===== src/rtl/mux_sel_ctrl.sv =====
// Button-driven select controller: synchronise, debounce and edge-detect five buttons, then run OFF/MANUAL/SCAN.
// A clean press is visible on sel/en/mode DB_CYCLES+3 clocks after it starts; upd strobes with each sel/en change.
module mux_sel_ctrl #(
   parameter int DB_CYCLES   = 500000,
   parameter int SCAN_PERIOD = 50000000
) (
   input  logic       clk,
   input  logic       rst_n,
   input  logic       btnl,
   input  logic       btnr,
   input  logic       btnu,
   input  logic       btnd,
   input  logic       btnc,
   output logic [3:0] sel,
   output logic       en,
   output logic [1:0] mode,
   output logic       upd
);

   localparam int DBW = (DB_CYCLES > 2) ? $clog2(DB_CYCLES) : 1;
   localparam int SPW = (SCAN_PERIOD > 2) ? $clog2(SCAN_PERIOD) : 1;
   localparam logic [DBW-1:0] DB_MAX = DBW'(DB_CYCLES - 1);
   localparam logic [SPW-1:0] SP_MAX = SPW'(SCAN_PERIOD - 1);

   localparam logic [1:0] ST_OFF  = 2'b00;
   localparam logic [1:0] ST_MAN  = 2'b01;
   localparam logic [1:0] ST_SCAN = 2'b10;

   localparam int IL = 0;
   localparam int IR = 1;
   localparam int IU = 2;
   localparam int ID = 3;
   localparam int IC = 4;

   logic [4:0]     raw, s1, s2, lvl, lvl_q, ev;
   logic [DBW-1:0] cnt [5];
   logic [1:0]     state, state_n;
   logic [3:0]     sel_n;
   logic           en_n;
   logic [SPW-1:0] tmr, tmr_n;

   assign raw  = {btnc, btnd, btnu, btnr, btnl};
   assign mode = state;

   // Any sample that disagrees with the settled level counts; an agreeing sample restarts the run.
   always_ff @(posedge clk or negedge rst_n) begin
      if (!rst_n) begin
         s1    <= '0;
         s2    <= '0;
         lvl   <= '0;
         lvl_q <= '0;
         ev    <= '0;
         for (int i = 0; i < 5; i++) cnt[i] <= '0;
      end else begin
         s1    <= raw;
         s2    <= s1;
         lvl_q <= lvl;
         ev    <= lvl & ~lvl_q;
         for (int i = 0; i < 5; i++) begin
            if (s2[i] == lvl[i]) begin
               cnt[i] <= '0;
            end else if (cnt[i] == DB_MAX) begin
               lvl[i] <= s2[i];
               cnt[i] <= '0;
            end else begin
               cnt[i] <= cnt[i] + 1'b1;
            end
         end
      end
   end

   always_comb begin
      state_n = state;
      sel_n   = sel;
      tmr_n   = tmr;
      if (ev[IC]) begin
         state_n = (state == ST_OFF) ? ST_MAN : ST_OFF;
         tmr_n   = '0;
      end else begin
         case (state)
            ST_MAN: begin
               if (ev[IR] && !ev[IL])      sel_n = sel + 4'd1;
               else if (ev[IL] && !ev[IR]) sel_n = sel - 4'd1;
               if (ev[IU]) begin
                  state_n = ST_SCAN;
                  tmr_n   = '0;
               end
            end
            ST_SCAN: begin
               // Leaving scan wins over a coincident terminal count so sel freezes where the user saw it.
               if (ev[ID]) begin
                  state_n = ST_MAN;
                  tmr_n   = '0;
               end else if (tmr == SP_MAX) begin
                  sel_n = sel + 4'd1;
                  tmr_n = '0;
               end else begin
                  tmr_n = tmr + 1'b1;
               end
            end
            default: ;
         endcase
      end
      en_n = (state_n != ST_OFF);
   end

   always_ff @(posedge clk or negedge rst_n) begin
      if (!rst_n) begin
         state <= ST_OFF;
         sel   <= '0;
         en    <= 1'b0;
         tmr   <= '0;
         upd   <= 1'b0;
      end else begin
         state <= state_n;
         sel   <= sel_n;
         en    <= en_n;
         tmr   <= tmr_n;
         upd   <= (sel_n != sel) || (en_n != en);
      end
   end

endmodule


===== config.mk =====
export PLATFORM = ihp-sg13g2
export DESIGN_NAME = mux_sel_ctrl
export DESIGN_NICKNAME = d
export VERILOG_FILES = /design/src/rtl/mux_sel_ctrl.sv
export SDC_FILE = /design/constraint.sdc
export NUM_CORES = 1
export LEC_CHECK = 0
export BUFFER_PORTS_ARGS = -buffer_cell sg13g2_buf_2
export CAP_MARGIN = 20
export CORE_MARGIN = 22
export CORE_UTILIZATION = 44
export CTS_CLUSTER_DIAMETER = 50
export CTS_CLUSTER_SIZE = 4
export DETAILED_ROUTE_END_ITERATION = 10
export PLACE_DENSITY_LB_ADDON = 0.2
export SYNTH_ARGS = -nofsm -noshare
export SYNTH_HDL_FRONTEND = slang
export SYNTH_SLANG_ARGS = --single-unit

===== constraint.sdc =====
create_clock -name clk -period 1.9 [get_ports clk]
set_input_delay 0.38 -clock clk [delete_from_list [all_inputs] [get_ports clk]]
set_output_delay 0.38 -clock clk [all_outputs]
set_load 0.02 [all_outputs]

==> results of run 1 <==
-- routing by layer --
layer,global-route usage (%),routed length [µm]
Metal5,0,20
Metal4,0,343
Metal3,9.014,8765
Metal2,14.11,11180
-- state kept, by name, summed over array words and instances, names as in the netlist --
register and count:
cnt 95, en 1, ev 5, lvl 5, lvl_q 5, mode 2, s1 5, s2 5
sel 4, tmr 26, upd 1
-- cells by family (layout without fill, tap and decap cells) --
| kind of cell | after synthesis | in the layout |
|---|---|---|
| multiplexers | 8 | 8 |
| XOR/XNOR | 100 | 100 |
| AO/OA/AOI/OAI | 55 | 55 |
| buffers and inverters | 88 | 174 |
| AND/OR/NAND/NOR | 402 | 402 |
| flip-flops | 154 | 154 |
-- cell type report --
type	count	share of cell area, %
Clock inverter	6	0.2077
Clock buffer	49	9.566
Timing Repair Buffer	74	3.623
Multi-Input combinational cell	565	37.06
Inverter	45	1.558
Sequential cell	154	47.98
-- Yosys cell counts, types with 16 or more instances --
library cell	count	area, µm²
a22oi_1	16	173.6
and2_1	18	163.3
buf_1	26	188.7
dfrbpq_1	154	7544
inv_1	45	244.9
nand2_1	52	377.4
nand3_1	62	562.5
nand4_1	40	435.5
nor2_1	127	921.7
nor4_1	17	185.1
o21ai_1	23	208.7
xnor2_1	55	798.3
xor2_1	45	653.2
-- per-stage QoR --
stage | cell area (µm²) | utilization [%]
2_1_floorplan | 14030 | -
3_5_place_dp | 14190 | 44.84
6_report | 15720 | 49.70
5_1_grt | 15720 | 49.70
3_3_place_gp | 14190 | 44.84
4_1_cts | 15720 | 49.70
-- worst paths after layout --
check	startpoint	endpoint	slack [ps]	depth (start not counted)
worst max-delay path	tmr[16]	tmr[15]	360	6
max in group asynchronous	rst_n	cnt[6]	1060	4
worst min-delay path	btnc	s1[4]	100	1
worst max register to register	tmr[16]	tmr[15]	360	6
min in group asynchronous	rst_n	cnt[27]	270	1
worst min register to register	s1[0]	s2[0]	190	0
-- cells in the final DEF, fill, tap and decap left out --
master / count
xnor2_1: 55
or3_1: 6
inv_1: 51
or4_1: 5
nor4_2: 8
a22oi_1: 16
buf_8: 33
dfrbpq_1: 154
a21o_1: 2
nor4_1: 17
and3_1: 4
buf_16: 16
nor2b_1: 9
or2_1: 9
nand3b_1: 5
and4_1: 12
a21oi_1: 14
nor2_1: 127
nor3_2: 1
nand4_1: 40
xor2_1: 45
buf_2: 18
nand2b_1: 7
o21ai_1: 23
buf_1: 56
nand2_1: 52
nor3_1: 12
nand3_1: 62
and2_1: 18
mux2_1: 8
nor2_2: 8
-- power breakdown --
part	switching, mW	internal [mW]	total [mW]
logic	0.0733	0.0311	0.104
registers	0.0208	4.42	4.44
clock network	1.08	2.50	3.59
total	1.18	6.96	8.14
==> out/qor.yml, run 1 <==
status:
  run_status: "finished with violations"
  violations: "max-fanout violations"
critical_path:
  critPathSlowestCell: "nand4_1"
  end_kind: "flop"
  path_class: "reg2reg"
  critPathTopFamily: "simple AND/OR/NAND/NOR gates"
  start_kind: "flop"
  cp.arrival_ps: 1790
  crit_top_cell: "nand4_1"
  required_ps: 2150
  path_cells: "or4_1 -> nor4_2 -> nand4_1 -> buf_1 -> nand4_1 -> a22oi_1"
  cp_max_fo: 8
  crit_buf_inv: 1
  cpPeakStageDelay_ps: 360
routing:
  routed-via-count: 5650
  drt_first_pass_iters: 4
  routed_via_density: 6.327
  routed_wl_um: 20310
  drt-wirelength-per-cell_um: 22.74
  drtIter0Drc: 226
  drcViolationCount: 0
  ant_nets: 0
grt:
  grt_pass1_vias: 5754
  grt_usage_pct: 5.639
  grt_overflow: 0
  antenna_found_initial: 0
  grt_pass1_wl_um: 33800
  grt_max_degree: 17
floorplan:
  rows: 47
  pin_count: 15
  die-area_um2: 49520
  taps: 0
  start_util_pct: 44.33
  die_h_um: 222.5
  core_um2: 31640
  die_w_um: 222.5
logic_synthesis:
  synth-simple-area-share_pct: 26.35
  syn_avg_cell_area_um2: 17.38
  synth_fp_nets: 814
  ys_ff_latch: 154
  synth_comb_area_leader: "simple AND/OR/NAND/NOR gates"
  yosys_warnings: 1
  seq_area_frac_synth_pct: 53.79
  synth.area.mux_share_pct: 1.035
  synth_xor_area_share_pct: 10.35
  synth_compound_gate_area_share_pct: 3.812
  netlist_area_um2: 14030
  ys.flop_type: "dfrbpq_1"
  syn_inst: 807
  netlist-cell-type-count: 31
power_and_ir_drop:
  finalPower_mw: 8.135
  power_leakage_nw: 1088
  ir_worst_vdd_mv: 7.946
  p_per_area_nw_per_um2: 517.4
clock_tree:
  clkTransAtPathRegs_ps: 30
  post-cts-setup-buffers: 0
  clkLatencyLatePin_ps: 370
  clockBufferDepth: 3
  cts-hold-fix-buffers: 0
  cts_resized: 0
  cts_tree: "done"
  cts_max_level: 5
  cts-buffers-inserted: 49
  clock_sinks: 154
  clockRootBuffer: "buf_8"
timing:
  slew_violations: 0
  holdWs_ps: 104.6
  relSlewSlack_pct: 84.06
  drv_fanout: 1
  tightest_slew_ps: 399.6
  min_period_over_period_pct: 81.07
  fin_skew_ps: 8.000
  setup_viol: 0
  setup_ws_ps: 359.7
  fmax_mhz: 649.2
  finalHoldViolCount: 0
  rsz0062_at_grt: "no"
  fin_tns_setup_ps: 0
  post-route-min-period_ps: 1540
layout:
  syn_to_final_growth_pct: 12.11
  multi_input_area_um2: 5828
  fill_cells: 1752
  final_layout_size_suffix_gt1_share_pct: 9.406
  seqCellArea_um2: 7544
  fin_cells: 893
  fin_nets: 896
  antennaDiodeCount: 0
placed_design:
  dp_hpwl_um: 14600
  gp_congestion: 0.4664
  port_buffers: 14
  place_inst: 838
  dpl_worst_slack_ps: 369.6
run:
  max_cap_violations: 0
hold_path:
  hold_path_class: "in2reg"
Note: power is estimated with default switching activity, not from simulation.
==> run 2, diff against run 1 <==
==> constraint.sdc (replaced) <==
create_clock -name clk -period 1.4 [get_ports clk]
set_input_delay 0.28 -clock clk [delete_from_list [all_inputs] [get_ports clk]]
set_output_delay 0.28 -clock clk [all_outputs]
set_load 0.02 [all_outputs]
==> run 2 against run 1 <==
Net effect:
- the flow still finishes with violations (max-fanout violations)
- critical path depth up 1
- sequential share of layout area down 1.2 points
- clock-buffer cell count unchanged
- worst hold slack improved by 86 ps
- sequential power is 36% higher
- global-route usage grew 0.30 points
- sequential cell count did not move
- design area up 2.6%
- register-to-register slack got worse by 260 ps
==> out/qor.yml, run 2 (same netlist as run 1, synthesis figures left out) <==
critical_path:
  timing.rr.start: "tmr[18]"
  ff2ff_setup_slack_ps: 100
  path_class: "reg2reg"
  r2r_cells: 7
  critPathTopFamily: "simple AND/OR/NAND/NOR gates"
  end_kind: "flop"
  cpPeakStageDelay_ps: 210
  crit_cells: 7
  cp_max_fo: 8
  crit_top_cell: "nand4_1"
  path_cells: "or4_1 -> nor4_2 -> nand4_1 -> buf_2 -> buf_1 -> nand4_1 -> a22oi_1"
  start_kind: "flop"
  required_ps: 1640
  rr_endpoint: "tmr[15]"
  crit_buf_inv: 2
  cp.arrival_ps: 1540
  critPathSlowestCell: "dfrbpq_1"
layout:
  fill_cells: 1750
  fin_cells: 933
  largestRegisters: "cnt: 95 flops, tmr: 26 flops"
  final_cell_mix: "154 x dfrbpq_1, 126 x nor2_1, 78 x buf_1"
  fin_area_um2: 16130
  seqCellArea_um2: 7544
  multi_input_area_um2: 5837
  final_util_pct: 50.97
  antennaDiodeCount: 0
  largest_reg_flops: 95
  final_layout_size_suffix_gt1_share_pct: 10.61
  final_common_cell: "dfrbpq_1"
  top_register: "cnt"
  fin_nets: 936
  syn_to_final_growth_pct: 14.98
power_and_ir_drop:
  p_per_area_nw_per_um2: 684.8
  finalPower_mw: 11.04
  switchingPower_mw: 1.589
  sequentialPowerShare_pct: 54.6
  power_leakage_nw: 1062
  switching_share_pct: 14.39
  p_int_mw: 9.454
  power_frac_comb_pct: 1.4
  ir_worst_vdd_mv: 10.51
  power_frac_clock_pct: 44.0
hold_path:
  hold_end: "s2[3]"
  hold_depth: 0
  hold_path_class: "reg2reg"
  holdCritStartpoint: "s1[3]"
placed_design:
  dpl_worst_slack_ps: 32.72
  dpl-instance-area_um2: 14420
  port_buffers: 14
  dp_hpwl_um: 15180
  gp_congestion: 0.4641
  place_inst: 866
floorplan:
  core_um2: 31640
  die-area_um2: 49520
  taps: 0
  pin_count: 15
  die_w_um: 222.5
  rows: 47
  start_util_pct: 44.33
  die_h_um: 222.5
clock_tree:
  clkTransAtPathRegs_ps: 20
  cts-buffers-inserted: 49
  cts_max_level: 5
  clockRootBuffer: "buf_8"
  clock_sinks: 154
  cts_tree: "done"
  clkLatencyLatePin_ps: 370
  clockBufferDepth: 3
timing:
  tightest_slew_ps: 381.0
  fin_tns_setup_ps: 0
  setup_viol: 0
  rsz0062_at_grt: "no"
  relSlewSlack_pct: 84.80
  holdWs_ps: 190.6
  post-route-min-period_ps: 1302
  finalHoldViolCount: 0
  fmax_mhz: 768.3
  fin_skew_ps: 11.89
  slew_violations: 0
  drv_fanout: 1
  setup_ws_ps: 98.44
  min_period_over_period_pct: 92.97
routing:
  routed_wl_um: 20920
  routed-via-count: 5725
  ant_nets: 0
  drt-wirelength-per-cell_um: 22.42
  drtIter0Drc: 229
  routed_via_density: 6.136
  drt_first_pass_iters: 4
  drcViolationCount: 0
grt:
  grt.busiest_layer: "Metal2"
  grt_pass1_vias: 5954
  grt_max_degree: 17
  grt_util_metal4_pct: 0
  grt_overflow: 0
  metal3_usage_pct: 9.309
  grt_pass1_wl_um: 35450
  grt_usage_pct: 5.937
  metal2_usage_pct: 15.09
  antenna_found_initial: 0
run:
  max_cap_violations: 0
status:
  violations: "max-fanout violations"
  run_status: "finished with violations"
[run 2: cell types whose count changed in the layout (fill, tap and decap cells not counted), sizes merged]
cell / before / now
buf: 123 / 158
dlygate4sd3: 0 / 5
[run 2: worst max-delay path by stage]
stage / slack, ps / to / from
finish: 100 / tmr[15] / tmr[18]
global route: 3 / cnt[94] / cnt[76]
CTS: 30 / tmr[15] / tmr[18]
detailed placement: 30 / tmr[15] / tmr[3]
global placement: 80 / tmr[23] / tmr[18]
floorplan: 180 / tmr[16] / tmr[1]
[run 2: cell type report]
cell class,count,area share [%]
repair buffers,114,5.974
clock inverters,6,0.2025
clock buffers,49,9.327
multi-input cells,565,36.19
flip-flops and latches,154,46.78
inverters,45,1.519
[run 2: timing repair]
item,CTS,global route
gates resized for setup,0,2
endpoints found under the hold margin,5,0
setup endpoints to repair,0,24
setup buffers,0,7
hold buffers,5,0
[run 2: power by group through the flow]
stage / clock network [mW] / logic, mW / registers [mW]
final: 4.86 / 0.157 / 6.03
after global routing: 5.14 / 0.176 / 6.03
after floorplan: 0 / 0.0559 / 6.07
after CTS: 4.91 / 0.161 / 6.03
after global placement: 0 / 0.145 / 6.07
after detailed placement: 0 / 0.151 / 6.08
[run 2: metal layers]
metal / wire, µm / vias up
Metal2: 11540 / 2573
Metal5: 0 / -
Metal1: - / 3103
Metal3: 9156 / 49
Metal4: 220 / 0
==> run 3, diff against run 2 <==
--- a/config.mk
+++ b/config.mk
@@ -13,6 +13,7 @@
 export CTS_CLUSTER_SIZE = 4
 export DETAILED_ROUTE_END_ITERATION = 10
 export PLACE_DENSITY_LB_ADDON = 0.2
+export RECOVER_POWER = 100
 export SYNTH_ARGS = -nofsm -noshare
 export SYNTH_HDL_FRONTEND = slang
 export SYNTH_SLANG_ARGS = --single-unit
==> run 3 against run 2 <==
Net effect:
- the run still ends with max-fanout violations unresolved
- global-route usage did not move
- total power barely moved
- first-iteration DRC count rose by 15%
- utilization fell by 0.22 points
- critical path depth fell by 1
- sequential power barely moved
- via count rose by 0.45%
- clock skew barely moved
- sequential share of layout area rose by 0.21 points
- wire length fell by 0.62%
- clock-buffer cell count did not move
- largest power group unchanged
- highest routed layer unchanged
==> out/qor.yml, run 3 (same netlist as run 1, synthesis figures left out) <==
status:
  run_status: "finished with violations"
  violations: "max-fanout violations"
clock_tree:
  cts_tree: "done"
  cts-buffers-inserted: 49
  clkTransAtPathRegs_ps: 20
  cts_max_level: 5
  clockBufferDepth: 3
  clkLatencyLatePin_ps: 370
  clockRootBuffer: "buf_8"
  clock_sinks: 154
run:
  max_cap_violations: 0
routing:
  drt-wirelength-per-cell_um: 22.28
  wl_metal3_um: 9146
  dr_wl_metal4_um: 355
  metal2_length_um: 11290
  routed-via-count: 5751
  drcViolationCount: 0
  drt_first_pass_iters: 4
  drtIter0Drc: 263
  ant_nets: 0
  routed_wl_um: 20790
  routed_via_density: 6.164
timing:
  min_period_over_period_pct: 94.31
  fin_skew_ps: 12.35
  post-route-min-period_ps: 1320
  holdWs_ps: 190.6
  slew_violations: 0
  setup_ws_ps: 79.73
  tightest_slew_ps: 380.2
  relSlewSlack_pct: 84.84
  setup_viol: 0
  finalHoldViolCount: 0
  drv_fanout: 1
  fin_tns_setup_ps: 0
  rsz0062_at_grt: "no"
  fmax_mhz: 757.4
layout:
  top_register: "cnt"
  fin_cells: 933
  final_common_cell: "dfrbpq_1"
  antennaDiodeCount: 0
  final_layout_size_suffix_gt1_share_pct: 8.146
  final_cell_mix: "154 x dfrbpq_1, 126 x nor2_1, 100 x buf_1"
  fill_cells: 1761
  syn_to_final_growth_pct: 14.48
  fin_area_um2: 16060
  largest_reg_flops: 95
  largestRegisters: "cnt: 95 flops, tmr: 26 flops"
  fin_nets: 936
  final_util_pct: 50.75
grt:
  grt_pass1_wl_um: 35450
  antenna_found_initial: 0
  grt_overflow: 0
  grt_usage_pct: 5.937
  grt_pass1_vias: 5954
  grt_max_degree: 17
placed_design:
  gp_congestion: 0.4641
  dpl-instance-area_um2: 14420
  place_inst: 866
  dp_hpwl_um: 15180
  dpl_worst_slack_ps: 32.72
  port_buffers: 14
floorplan:
  die-area_um2: 49520
  die_h_um: 222.5
  taps: 0
  core_um2: 31640
  pin_count: 15
  rows: 47
  die_w_um: 222.5
  start_util_pct: 44.33
power_and_ir_drop:
  p_per_area_nw_per_um2: 687.2
  ir_worst_vdd_mv: 10.51
  finalPower_mw: 11.03
  power_leakage_nw: 1062
critical_path:
  start_kind: "flop"
  end_kind: "flop"
  required_ps: 1640
  cp_max_fo: 6
  path_class: "reg2reg"
  cp.arrival_ps: 1560
  ff2ff_setup_slack_ps: 80
hold_path:
  hold_path_class: "reg2reg"
[run 3: changes by cell type in the layout (fill, tap and decap cells not counted)]
cell / previous run / this run
buf_2: 28 / 8
nor4_1: 17 / 18
buf_8: 35 / 34
buf_1: 78 / 100
buf_4: 1 / 0
nor4_2: 8 / 7
[run 3: worst max-delay path, cell delays in order, from the launching register on]
cell,delay [ps]
dfrbpq_1,210
nand4_1,180
buf_1,180
nor4_2,200
and2_1,180
nand4_1,130
a22oi_1,110
[run 3: area by class of cell]
class / instances / area [µm²] / share of cell area [%]
clock inverters: 6 / 32.66 / 0.2034
inverters: 45 / 244.9 / 1.526
multi-input cells: 565 / 5826 / 36.29
repair buffers: 114 / 903.6 / 5.628
clock buffers: 49 / 1504 / 9.368
flip-flops and latches: 154 / 7544 / 46.99
[run 3: final timing paths]
| check | from | end | cells past startpoint |
|---|---|---|---|
| setup / recovery | tmr[3] | tmr[25] | 6 |
| hold / removal | s1[3] | s2[3] | 0 |
| setup reg to reg | tmr[3] | tmr[25] | 6 |
| hold reg to reg | s1[3] | s2[3] | 0 |
| max in group asynchronous | rst_n | cnt[42] | 4 |
| min in group asynchronous | rst_n | cnt[59] | 2 |
[run 3: repair_timing]
action,CTS,global route
endpoints found under the setup margin,0,24
setup buffers,0,7
gates resized for setup,0,2
hold buffers,5,0
hold endpoints to repair,5,0
[run 3: where the power goes]
part	switching, mW	internal [mW]
registers	0.0289	6.00
logic	0.102	0.0484
clock network	1.45	3.40
[run 3: per-layer routing]
metal   GRT usage [%]  vias up  part of all wire, %
Metal5              0        -                    0
Metal4              0        0                  1.7
Metal3          9.309       61                   44
Metal2          15.09     2583                   54
Metal1              -     3107                    -
